--- config.mk ---
export PLATFORM = ihp-sg13g2
export DESIGN_NAME = uart_rx_fifo
export DESIGN_NICKNAME = d
export VERILOG_FILES = /design/src/rtl/uart_rx_fifo.sv
export SDC_FILE = /design/constraint.sdc
export NUM_CORES = 1
export LEC_CHECK = 0
export BUFFER_PORTS_ARGS = -buffer_cell sg13g2_buf_2
export CORE_AREA = 18 18 208 211
export CTS_CLUSTER_DIAMETER = 60
export DETAILED_ROUTE_END_ITERATION = 12
export DIE_AREA = 0 0 226 229
export GPL_ROUTABILITY_DRIVEN = 0
export PLACE_DENSITY = 0.54
export SLEW_MARGIN = 20
export SYNTH_ARGS = -nofsm -noshare
export SYNTH_HDL_FRONTEND = slang
export SYNTH_SLANG_ARGS = --single-unit
--- constraint.sdc ---
create_clock -name clk -period 2 [get_ports clk]
set_input_delay 0.2 -clock clk [delete_from_list [all_inputs] [get_ports clk]]
set_output_delay 0.2 -clock clk [all_outputs]
set_load 0.03 [all_outputs]
--- src/rtl/uart_rx_fifo.sv ---
// UART receive FIFO: stores received characters with first-word fall-through
// read data, a sticky overrun flag, hysteretic RTS flow control and an
// optional fill-level interrupt enabled by the macro UART_RX_FIFO_THRESH_EN.
//
// Handshake: a write happens on rx_done_i when there is room, or when the
// FIFO is full but a read is accepted in the same cycle. A read happens on
// rd_en_i when the FIFO is not empty. rd_data_o always shows the head entry,
// or 0 when empty. The RTS machine has exactly two states, so rts_n_o is the
// state register itself and doubles as the visible state.
module uart_rx_fifo #(
  parameter int DATA_WIDTH = 8,
  parameter int DEPTH      = 16
) (
  input  logic                      clk,
  input  logic                      rst,
  input  logic                      rx_done_i,
  input  logic [31:0]               rx_data_i,
  input  logic                      rd_en_i,
  input  logic                      flush_i,
  input  logic                      clr_overrun_i,
  input  logic [$clog2(DEPTH):0]    thresh_i,
  output logic [DATA_WIDTH-1:0]     rd_data_o,
  output logic [$clog2(DEPTH):0]    count_o,
  output logic                      empty_o,
  output logic                      full_o,
  output logic                      overrun_o,
  output logic                      rts_n_o,
  output logic                      thresh_irq_o
);

  localparam int AW = $clog2(DEPTH);
  localparam int CW = AW + 1;
  localparam logic [CW-1:0] DEPTH_C    = CW'(DEPTH);
  localparam logic [CW-1:0] STOP_LVL   = CW'(DEPTH - 2);
  localparam logic [CW-1:0] RESUME_LVL = CW'(DEPTH / 2);

  typedef enum logic {
    RTS_ASSERTED = 1'b0,
    RTS_STOPPED  = 1'b1
  } rts_state_e;

  logic [DATA_WIDTH-1:0] mem_q [DEPTH];
  logic [AW-1:0]         wr_ptr_q, wr_ptr_d;
  logic [AW-1:0]         rd_ptr_q, rd_ptr_d;
  logic [CW-1:0]         count_q, count_d;
  logic                  overrun_q, overrun_d;
  rts_state_e            rts_state_q, rts_state_d;
  logic                  full, empty;
  logic                  rd_ok, wr_ok, drop;

  // Upper character bits are not stored.
  logic unused_rx;
  assign unused_rx = ^rx_data_i;

  assign empty = (count_q == '0);
  assign full  = (count_q == DEPTH_C);
  assign rd_ok = rd_en_i && !empty;
  assign wr_ok = rx_done_i && (!full || rd_ok);
  assign drop  = rx_done_i && full && !rd_ok;

  // Next-state for pointers, count and overrun; flush overrides read/write.
  always_comb begin
    wr_ptr_d  = wr_ptr_q;
    rd_ptr_d  = rd_ptr_q;
    count_d   = count_q;
    overrun_d = overrun_q;
    if (flush_i) begin
      wr_ptr_d = '0;
      rd_ptr_d = '0;
      count_d  = '0;
    end else begin
      if (wr_ok) wr_ptr_d = wr_ptr_q + AW'(1);
      if (rd_ok) rd_ptr_d = rd_ptr_q + AW'(1);
      if (wr_ok && !rd_ok) count_d = count_q + CW'(1);
      else if (rd_ok && !wr_ok) count_d = count_q - CW'(1);
    end
    if (drop && !flush_i) overrun_d = 1'b1;
    else if (clr_overrun_i) overrun_d = 1'b0;
  end

  // RTS hysteresis: stop near full, resume once drained to half.
  always_comb begin
    rts_state_d = rts_state_q;
    case (rts_state_q)
      RTS_ASSERTED: if (count_d >= STOP_LVL)   rts_state_d = RTS_STOPPED;
      RTS_STOPPED:  if (count_d <= RESUME_LVL) rts_state_d = RTS_ASSERTED;
      default:      rts_state_d = RTS_ASSERTED;
    endcase
  end

  // Control state registers with asynchronous clear.
  always_ff @(posedge clk or posedge rst) begin
    if (rst) begin
      wr_ptr_q    <= '0;
      rd_ptr_q    <= '0;
      count_q     <= '0;
      overrun_q   <= 1'b0;
      rts_state_q <= RTS_ASSERTED;
    end else begin
      wr_ptr_q    <= wr_ptr_d;
      rd_ptr_q    <= rd_ptr_d;
      count_q     <= count_d;
      overrun_q   <= overrun_d;
      rts_state_q <= rts_state_d;
    end
  end

  // Character storage; contents are don't-care until written.
  always_ff @(posedge clk) begin
    if (wr_ok && !flush_i) mem_q[wr_ptr_q] <= rx_data_i[DATA_WIDTH-1:0];
  end

`ifdef UART_RX_FIFO_THRESH_EN
  logic thresh_irq_q;

  // Fill-level interrupt tracks the count being loaded this cycle.
  always_ff @(posedge clk or posedge rst) begin
    if (rst) thresh_irq_q <= 1'b0;
    else     thresh_irq_q <= (count_d >= thresh_i) && (thresh_i != '0);
  end

  assign thresh_irq_o = thresh_irq_q;
`else
  logic unused_thresh;
  assign unused_thresh = ^thresh_i;
  assign thresh_irq_o  = 1'b0;
`endif

  assign rd_data_o = empty ? '0 : mem_q[rd_ptr_q];
  assign count_o   = count_q;
  assign empty_o   = empty;
  assign full_o    = full;
  assign overrun_o = overrun_q;
  assign rts_n_o   = (rts_state_q == RTS_STOPPED);

endmodule

==> key figures, run 1 <==
STA
  • Worst-margin pin slew: 0.834 ns
  • Final Setup Violations: 0
  • Min Tclk post-route: 1.81 ns
  • Worst setup margin: 0.191 ns
  • Max frequency: 553 MHz
  • Setup_tns: 0 ns
  • Hold Vio Cnt, Final: 0
  • RSZ-0062 raised after global routing: false
  • Final Cycle Share: 90.4%
  • Skew final: 0.00547 ns
  • Final Max Tran Viols: 0
  • Relative slew slack: 66.7%
  • Max-fanout violation count: 1

Power and ir drop
  • Worst vdd ir: 0.00836 V
  • Clk network pwr share: 40.4%
  • Gate power share: 9.2%
  • Switching Share: 17.1%
  • Pwr dens: 558 mW/mm^2
  • Leak pwr: 1390 nW
  • Pint: 0.00703 W
  • Pwr Total: 0.00849 W
  • Psw: 0.00145 W
  • Share of power burned in registers: 50.4%

Die
  • Std-Cell Rows: 50
  • Die Span Y: 229 um
  • Core area: 0.0358 mm^2
  • Well Taps: 0
  • Die area: 0.0518 mm^2
  • Die W: 226 um
  • IO Count: 61
  • Initial cell density of the core: 35.5%

Routing
  • 1st-iter DRT viols: 163
  • Metal2 WL: 12.7 mm
  • WL Metal3: 9.97 mm
  • Initial DRT Pass Iterations: 4
  • Drt total wl: 22.9 mm
  • Detail Route Metal4 WL: 156 um
  • Post-route DRC: 0
  • Routed Antenna Nets: 0
  • Drt via density: 5.93
  • Via count: 4175
  • Wire per inst: 32.5 um

Logic synthesis
  • Distinct cells, synth: 32
  • Top FF cell, synth: dfrbpq_1
  • Synthesized area: 0.0127 mm^2
  • Synth cell count leaders: 143 x dfrbpq_1, 130 x mux2_1, 39 x mux4_1
  • Main area contributors after synthesis: dfrbpq_1 55%, mux2_1 19%, mux4_1 12%
  • Synth Warn #: 1
  • Top cell type's share of synthesized area: 55.0%
  • #FFs+latches synth: 143
  • Syn avg cell area: 25.6 um^2
  • Register area share after synthesis: 55.0%
  • Most common cell in the synthesized netlist: dfrbpq_1
  • Syn Inst Count: 498
  • Yosys top cell by area: dfrbpq_1

Setup path
  • Critical Path RT: 2.25 ns
  • Critical-path maximum fanout: 8
  • CP startpoint kind: input port
  • CP Data Arrival Time: 2.06 ns
  • Critical path class: in -> reg
  • Setup crit end kind: flop

Global route
  • Largest net degree at the start of global routing: 17
  • First-pass GRT wire length: 34.8 mm
  • Initial antenna violation count: 0
  • Vias in the first global route: 4596
  • Congestion Overflow GR: 0
  • Tot GR Track Use: 6.11%

Flow run
  • Max-cap viol count: 0

Clock network
  • Post-CTS setup buffers: 0
  • Clock sinks: 143
  • Later-pin clock latency in the skew report: 0.37 ns
  • TritonCTS clock tree: done
  • CTS Buf Count: 49
  • Clk slew on worst S/H paths: 0.03 ns
  • Max H-tree Level: 5
  • Max Root-Sink Buffers: 3
  • Clock Tree Root: buf_8

Min path
  • Worst min path class: in -> reg

Cells and area
  • Area growth, synth to finish: 19.4%
  • Post-layout net count: 734
  • # diodes: 0
  • Fraction of layout cells with a size suffix above 1: 13.2%
  • Filler Cell Count: 2087

Outcome
  • Violated checks: fanout limit
  • Status: finished, violations left

Placed design
  • Detailed placement HPWL: 15.9 mm
  • Port bufs: 30
  • Pre-CTS setup slack: 0.174 ns
[through the flow]
stage | cells | hold slack, ns | instance area, um^2 | utilization [%]
final | 704 | 0.0450 | 15200 | 42.4
after global routing | 704 | 0.0194 | 15200 | 42.4
after CTS | 703 | 0.00336 | 15200 | 42.3
after detailed placement | 637 | 0.288 | 13500 | 37.8
after global placement | 637 | 0.291 | 13500 | 37.8
after floorplan | 625 | 0.274 | 13700 | -
[metal layers]
metal / up-vias / part of all wire [%] / global-route usage (%)
Metal1: 2203 / - / -
Metal2: 1946 / 56 / 15.3
Metal3: 26 / 44 / 9.68
Metal4: 0 / 0.68 / 0.0860
Metal5: - / 0 / 0
[final cells by class]
class / count / area [um^2] / area share (%)
Tie cell: 129 / 936 / 6.16
Multi-Input combinational cell: 283 / 4970 / 32.7
Clock buffer: 49 / 1500 / 9.89
Clock inverter: 15 / 81.6 / 0.537
Timing Repair Buffer: 73 / 644 / 4.24
Sequential cell: 143 / 7010 / 46.1
Inverter: 12 / 65.3 / 0.429
[final timing paths]
kind	from	endpoint	slack, ns	cells past startpoint
setup / recovery	flush_i	mem_q[14][0]$_DFFE_PP_	0.19	6
hold / removal	rx_data_i[5]	mem_q[11][5]$_DFFE_PP_	0.05	2
setup reg to reg	count_o[1]$_DFF_PP0_	mem_q[14][0]$_DFFE_PP_	0.21	5
hold reg to reg	overrun_o$_DFFE_PP0P_	overrun_o$_DFFE_PP0P_	0.29	2
max in group asynchronous	rst	wr_ptr_q[2]$_DFFE_PP0P_	1.48	3
min in group asynchronous	rst	count_o[2]$_DFF_PP0_	0.23	2
[logic make-up (layout without fill, tap and decap cells)]
group	after synthesis	in the layout	share of synthesized area (%)
AO/OA/AOI/OAI	20	20	1.64
AND/OR/NAND/NOR	83	83	5.90
XOR/XNOR	11	11	1.25
flip-flops	143	143	55.0
multiplexers	169	169	30.2
other	2	129	0.114
buffers and inverters	70	149	5.90
[power groups by stage]
stage                     Sequential, W  Clock, W  Combinational (W)
final                           0.00428   0.00342           0.000784
after global routing            0.00430   0.00361           0.000851
after CTS                       0.00428   0.00347           0.000788
after detailed placement        0.00431         0           0.000780
after global placement          0.00430         0           0.000776
after floorplan                 0.00427         0           0.000623
[worst max-delay path, cell delays in order]
cell	delay [ns]
dlygate4sd3_1	0.36
buf_2	0.12
nor2b_1	0.18
and4_2	0.27
nand3_1	0.66
mux2_1	0.27
[what timing repair did]
| item | CTS | global route |
|---|---|---|
| pin swaps | 0 | 0 |
| hold buffers | 2 | 1 |
| endpoints found under the hold margin | 4 | 1 |
| endpoints found under the setup margin | 4 | 8 |
| gates resized for setup | 1 | 8 |
[layout by cell type, fill, tap and decap left out, drive strengths merged, types with 3 or more instances in the layout]
cell / count
a21oi: 6
a221oi: 4
and2: 11
and4: 3
buf: 119
dfrbpq: 143
dlygate4sd3: 3
inv: 27
mux2: 130
mux4: 39
nand2: 18
nand2b: 4
nand3: 9
nor2: 17
nor2b: 6
nor3: 3
o21ai: 8
or2: 3
tiehi: 128
xnor2: 7
xor2: 4
[sequential cells by signal, indices dropped and copies added (netlist names)]
| name | flops |
|---|---|
| mem_q | 128 |
| rts_n_o | 1 |
| overrun_o | 1 |
| count_o | 5 |
| rd_ptr_q | 4 |
| wr_ptr_q | 4 |
Note: power is estimated with default switching activity, not from simulation.
==> run 2: changes to the inputs <==
ABC_AREA = 1   (was not set)
CORE_AREA = 18 18 206 209   (was 18 18 208 211)
DIE_AREA = 0 0 224 227   (was 0 0 226 229)
==> key figures, run 2 <==
Die
  • Core area: 0.0355 mm^2 (-1.0%)
  • Well Taps: 0 (unchanged)
  • Initial cell density of the core: 35.4% (-0.16 points)
  • Die W: 224 um (-0.88%)
  • IO Count: 61 (unchanged)
  • Die area: 0.0508 mm^2 (-1.8%)
  • Die Span Y: 227 um (-0.87%)
  • Std-Cell Rows: 50 (unchanged)

Logic synthesis
  • Register area share after synthesis: 55.8% (+0.81 points)
  • Syn Inst Count: 783 (+57%)
  • Synthesized area: 0.0126 mm^2 (-1.5%)
  • #FFs+latches synth: 143 (unchanged)
  • Top cell type's share of synthesized area: 55.8% (+0.81 points)
  • Yosys top cell by area: dfrbpq_1
  • Main area contributors after synthesis: dfrbpq_1 56%, o21ai_1 13%, nand2_1 8.8%
  • Synth cell count leaders: 181 x o21ai_1, 153 x nand2_1, 143 x dfrbpq_1
  • Synth Warn #: 1 (unchanged)
  • Syn avg cell area: 16.0 um^2 (-37%)
  • Top FF cell, synth: dfrbpq_1
  • Distinct cells, synth: 31 (-3.1%)
  • Most common cell in the synthesized netlist: o21ai_1

Routing
  • Drt total wl: 23.9 mm (+4.6%)
  • Drt via density: 5.49 (-7.5%)
  • Routed Antenna Nets: 0 (unchanged)
  • 1st-iter DRT viols: 297 (+82%)
  • Wire per inst: 23.1 um (-29%)
  • Initial DRT Pass Iterations: 4 (unchanged)
  • Post-route DRC: 0 (unchanged)
  • Via count: 5695 (+36%)

Cells and area
  • Post-Route Utilization: 43.5% (+1.1 points)
  • # diodes: 0 (unchanged)
  • Finished Layout Cells: 1038 (+47%)
  • Most frequent cells in the layout: 181 x o21ai_1, 152 x nand2_1, 142 x dfrbpq_1
  • Max reg flops: 128 (unchanged)
  • Area growth, synth to finish: 23.1%
  • Largest reg by FF count: mem_q
  • Fraction of layout cells with a size suffix above 1: 13.4% (+0.18 points)
  • Commonest non-fill, non-tap cell in the layout: o21ai_1
  • Post-layout net count: 1068 (+46%)

Power and ir drop
  • Pwr dens: 538 mW/mm^2 (-3.5%)
  • Share of power burned in registers: 51.3% (+0.9 points)
  • Leak pwr: 1320 nW (-5.1%)
  • Pint: 0.00679 W (-3.5%)
  • Switching Share: 18.3% (+1.2 points)
  • Gate power share: 7.4% (-1.8 points)
  • Pwr Total: 0.00831 W (-2.0%)
  • Psw: 0.00152 W (+5.0%)
  • Clk network pwr share: 41.2% (+0.8 points)
  • Worst vdd ir: 0.00908 V (+8.6%)

Clock network
  • Clk slew on worst S/H paths: 0.03 ns (about the same)
  • Clock sinks: 143 (unchanged)
  • Clock Tree Root: buf_8
  • TritonCTS clock tree: done
  • Post-CTS setup buffers: 0 (unchanged)
  • Max Root-Sink Buffers: 3 (unchanged)
  • CTS Buf Count: 49 (unchanged)
  • Later-pin clock latency in the skew report: 0.37 ns (about the same)
  • Max H-tree Level: 5 (unchanged)

STA
  • Worst-margin pin slew: 0.438 ns (-0.396 ns)
  • Max-fanout violation count: 1 (unchanged)
  • Relative slew slack: 82.5% (+16 points)
  • Fin Hold WS: 0.0310 ns (-0.0140 ns)
  • RSZ-0062 raised after global routing: true
  • Min Tclk post-route: 1.89 ns (+0.0807 ns)
  • Final Cycle Share: 94.5% (+4.0 points)
  • Final Setup Violations: 0 (unchanged)
  • Skew final: 0.00354 ns (-0.00194 ns)
  • Final Max Tran Viols: 0 (unchanged)
  • Hold Vio Cnt, Final: 0 (unchanged)
  • Max frequency: 529 MHz (-4.3%)

Min path
  • Worst min path class: in -> reg

Setup path
  • Top Family by Delay on Critical Path: buffers and inverters
  • Worst path slowest cell: dfrbpq_1
  • Setup crit end kind: output port
  • Critical Path RT: 1.80 ns (-0.45 ns)
  • Worst-path cell chain: inv_2 -> nor2_1 -> buf_1 -> buf_2 -> a221oi_1 -> a21oi_1 -> o21ai_1 -> a21oi_1 -> buf_2
  • Worst path max stage delay: 0.27 ns (-0.39 ns)
  • CP Data Arrival Time: 1.69 ns (-0.37 ns)
  • Critical path class: reg -> out
  • CP startpoint kind: flop
  • Crit path buf inv count: 4 (+2)
  • Critical-path maximum fanout: 7 (-1)

Global route
  • Vias in the first global route: 5900 (+28%)
  • Congestion Overflow GR: 0 (unchanged)
  • Largest net degree at the start of global routing: 17 (unchanged)
  • First-pass GRT wire length: 37.6 mm (+8.1%)
  • Initial antenna violation count: 0 (unchanged)
  • Tot GR Track Use: 6.44% (+0.33 points)

Outcome
  • Status: finished, violations left
  • Violated checks: fanout limit

Placed design
  • Detailed placement HPWL: 18.0 mm (+13%)
  • Port bufs: 30 (unchanged)
  • Cell total after placement: 973 (+53%)

Flow run
  • Max-cap viol count: 0 (unchanged)
[run 2: cell count changes after synthesis, sizes merged, moves of 7 or more]
cell,change
nand2,+162
o21ai,+173
buf,-12
nand3,+9
a22oi,+7
mux4,-39
mux2,-126
and2,-11
inv,+67
a21oi,+64
[run 2: timing repair]
item | CTS | global route
hold buffers | 1 | 0
endpoints found under the setup margin | 6 | 7
hold endpoints to repair | 1 | 0
gates resized for setup | 2 | 17
[run 2: stage by stage]
stage,cell area [um^2],TNS [ns],setup WS [ns]
floorplan,13500,0,0.710
global placement,13800,0,0.334
detailed placement,13800,0,0.347
CTS,15400,0,0.00226
global route,15400,-0.0512,-0.0270
finish,15400,0,0.111
[run 2: power by group through the flow]
| stage | combinational (W) | sequential [W] | clock, W |
|---|---|---|---|
| 4_1_cts | 0.000621 | 0.00427 | 0.00348 |
| 5_1_grt | 0.000710 | 0.00428 | 0.00361 |
| 3_5_place_dp | 0.000615 | 0.00430 | 0 |
| 6_report | 0.000619 | 0.00427 | 0.00343 |
| 2_1_floorplan | 0.000434 | 0.00428 | 0 |
| 3_3_place_gp | 0.000612 | 0.00429 | 0 |
[run 2: worst paths after layout]
path / from / endpoint / cells past startpoint / slack, ns
setup / recovery: rd_ptr_q[0]$_DFFE_PP0P_ / rd_data_o[0] / 9 / 0.11
hold / removal: flush_i / rd_ptr_q[1]$_DFFE_PP0P_ / 2 / 0.03
setup reg to reg: count_o[0]$_DFF_PP0_ / mem_q[3][6]$_DFFE_PP_ / 7 / 0.44
hold reg to reg: mem_q[3][3]$_DFFE_PP_ / mem_q[3][3]$_DFFE_PP_ / 2 / 0.29
max in group asynchronous: rst / rd_ptr_q[3]$_DFFE_PP0P_ / 3 / 1.49
min in group asynchronous: rst / count_o[3]$_DFF_PP0_ / 2 / 0.21
[run 2: cells by family after synthesis]
kind of cell           Yosys count  share of synthesized area [%]
other                            2                          0.116
AO/OA/AOI/OAI                  266                           19.6
flip-flops                     143                           55.8
multiplexers                     4                          0.578
AND/OR/NAND/NOR                242                           15.9
buffers and inverters          125                           7.84
XOR/XNOR                         1                          0.116
[run 2: area by class of cell]
cell class              count  area [um^2]
inverters                  79          463
tie cells                 129          936
flip-flops and latches    143         7010
clock inverters            15         81.6
fillers                  2227        20000
clock buffers              49         1500
multi-input cells         513         4570
repair buffers            110          887
[run 2: metal layers]
layer	routed length [um]	track usage (%)
Metal3	10900	10.6
Metal5	6	0
Metal2	12600	15.8
Metal4	443	0
[run 2: worst register-to-register path, delay by kind of cell, from the launching register on]
kind,cells,stage delay [ns]
flops,1,0.25
simple gates,5,0.88
buf+inv,1,0.18
compound gates,1,0.11
==> run 3: changes to the inputs <==
==> constraint.sdc (replaced) <==
create_clock -name clk -period 2 [get_ports clk]
set_input_delay 0.2 -clock clk [delete_from_list [all_inputs] [get_ports clk]]
set_output_delay 0.2 -clock clk [all_outputs]
set_load 0.02 [all_outputs]
==> key figures, run 3 (same netlist as run 2, synthesis figures left out) <==
Global route
  • Tot GR Track Use: 6.45% (+0.011 points)
  • First-pass GRT wire length: 37.8 mm (+0.65%)
  • Initial antenna violation count: 0 (unchanged)
  • Largest net degree at the start of global routing: 17 (unchanged)
  • Vias in the first global route: 5825 (-1.3%)
  • Congestion Overflow GR: 0 (unchanged)

Die
  • Std-Cell Rows: 50 (unchanged)
  • Die area: 0.0508 mm^2 (unchanged)
  • Core area: 0.0355 mm^2 (unchanged)
  • Well Taps: 0 (unchanged)
  • Die W: 224 um (unchanged)
  • Initial cell density of the core: 35.4% (unchanged)
  • Die Span Y: 227 um (unchanged)
  • IO Count: 61 (unchanged)

Min path
  • Worst min path class: in -> reg

Clock network
  • Later-pin clock latency in the skew report: 0.36 ns (about the same)
  • Hold-fix buffers, CTS: 0 (-1)
  • Clock Tree Root: buf_8
  • TritonCTS clock tree: done
  • Post-CTS setup buffers: 0 (unchanged)
  • Clock sinks: 143 (unchanged)
  • Max Root-Sink Buffers: 3 (unchanged)
  • Clk slew on worst S/H paths: 0.02 ns (about the same)
  • CTS Buf Count: 49 (unchanged)
  • Max H-tree Level: 5 (unchanged)

Power and ir drop
  • Leak pwr: 1330 nW (+0.84%)
  • Pwr dens: 537 mW/mm^2 (-0.31%)
  • Gate power share: 7.3% (about the same)
  • Clk network pwr share: 41.2% (about the same)
  • Psw: 0.00150 W (-1.5%)
  • Worst vdd ir: 0.0663 V (+630%)
  • Share of power burned in registers: 51.5% (+0.2 points)
  • Pint: 0.00679 W (about the same)
  • Pwr Total: 0.00829 W (-0.31%)
  • Switching Share: 18.1% (-0.23 points)

Routing
  • Wire per inst: 23.2 um (+0.68%)
  • Post-route DRC: 0 (unchanged)
  • Drt total wl: 24.1 mm (+0.68%)
  • Via count: 5637 (-1.0%)
  • Drt via density: 5.43 (-1.0%)
  • Routed Antenna Nets: 0 (unchanged)
  • Initial DRT Pass Iterations: 4 (unchanged)
  • 1st-iter DRT viols: 233 (-22%)

STA
  • Max frequency: 550 MHz (+3.8%)
  • Final Max Tran Viols: 0 (unchanged)
  • Hold Vio Cnt, Final: 0 (unchanged)
  • Final Setup Violations: 0 (unchanged)
  • Skew final: 0.00388 ns (+0.000340 ns)
  • Setup_tns: 0 ns (unchanged)
  • Min Tclk post-route: 1.82 ns (-0.0699 ns)
  • Fin Hold WS: 0.0262 ns (-0.00487 ns)
  • Worst-margin pin slew: 0.417 ns (-0.0213 ns)
  • RSZ-0062 raised after global routing: false
  • Relative slew slack: 83.4% (+0.85 points)
  • Max-fanout violation count: 1 (unchanged)
  • Final Cycle Share: 91.0% (-3.5 points)

Cells and area
  • Largest reg by FF count: mem_q
  • Area growth, synth to finish: 23.1% (unchanged)
  • # diodes: 0 (unchanged)
  • Post-route cell area: 0.0154 mm^2 (unchanged)
  • Commonest non-fill, non-tap cell in the layout: o21ai_1
  • Post-layout net count: 1068 (unchanged)
  • Max reg flops: 128 (unchanged)
  • Fraction of layout cells with a size suffix above 1: 13.8% (+0.39 points)
  • Most frequent cells in the layout: 181 x o21ai_1, 152 x nand2_1, 142 x dfrbpq_1

Outcome
  • Status: finished, violations left
  • Violated checks: fanout limit

Flow run
  • Max-cap viol count: 0 (unchanged)

Setup path
  • Critical-path maximum fanout: 7 (unchanged)
  • CP Data Arrival Time: 1.62 ns (-0.07 ns)
  • Critical Path RT: 1.80 ns (about the same)
  • Setup crit end kind: output port
  • Critical path class: reg -> out
  • CP startpoint kind: flop

Placed design
  • Detailed placement HPWL: 18.0 mm (+0.35%)
  • Placed Area: 0.0138 mm^2 (about the same)
  • Port bufs: 30 (unchanged)
run 3: changes by cell type in the layout (fill, tap and decap cells not counted):
cell / previous run / this run
buf_2: 40 / 42
buf_1: 68 / 67
dlygate4sd3_1: 1 / 0
inv_1: 84 / 83
inv_2: 8 / 9
nor2_1: 17 / 16
nor2_2: 4 / 5
run 3: critical path, stage by stage, from the launching register on:
cell and delay [ns]:
dfrbpq_2 0.23, inv_2 0.09, nor2_1 0.11, buf_1 0.17, buf_2 0.15, o21ai_1 0.06
a21oi_1 0.10, nor4_2 0.06, a21oi_1 0.14, buf_2 0.14
run 3: timing repair:
item | CTS | global route
pin swaps | 0 | 1
setup endpoints to repair | 7 | 7
gates resized for setup | 8 | 16
run 3: layout make-up:
cell class | count | area [um^2]
tie cells | 129 | 936
inverters | 79 | 464
multi-input cells | 513 | 4570
clock buffers | 49 | 1500
fillers | 2172 | 20000
repair buffers | 110 | 882
flip-flops and latches | 143 | 7010
clock inverters | 15 | 81.6
run 3: through the flow:
| step | utilization (%) | cells | worst slack, ns |
|---|---|---|---|
| after global routing | 43.5 | 1038 | 0.00142 |
| final | 43.5 | 1038 | 0.181 |
| after global placement | 38.9 | 974 | 0.250 |
| after floorplan | - | 910 | 0.750 |
| after CTS | 43.4 | 1038 | 0.0469 |
| after detailed placement | 38.9 | 974 | 0.259 |
run 3: final timing paths:
path / from / to / slack [ns] / cells after the start
worst min register to register: mem_q[10][6]$_DFFE_PP_ / mem_q[10][6]$_DFFE_PP_ / 0.29 / 2
max in group asynchronous: rst / wr_ptr_q[3]$_DFFE_PP0P_ / 1.46 / 3
worst min-delay path: clr_overrun_i / overrun_o$_DFFE_PP0P_ / 0.03 / 3
worst max register to register: count_o[0]$_DFF_PP0_ / mem_q[7][1]$_DFFE_PP_ / 0.47 / 7
min in group asynchronous: rst / count_o[1]$_DFF_PP0_ / 0.23 / 2
worst max-delay path: rd_ptr_q[0]$_DFFE_PP0P_ / rd_data_o[3] / 0.18 / 9
run 3: power groups by stage:
stage	Sequential (W)	Combinational (W)	Clock, W
2_1_floorplan	0.00428	0.000417	0
3_3_place_gp	0.00430	0.000587	0
4_1_cts	0.00427	0.000604	0.00347
5_1_grt	0.00429	0.000688	0.00361
6_report	0.00427	0.000601	0.00342
3_5_place_dp	0.00430	0.000593	0
run 3: metal layers:
layer	up-vias	track usage [%]	routed length [um]
Metal1	3097	-	-
Metal2	2461	15.6	12700
Metal4	0	0	559
Metal3	79	10.7	10900
Metal5	-	0	0
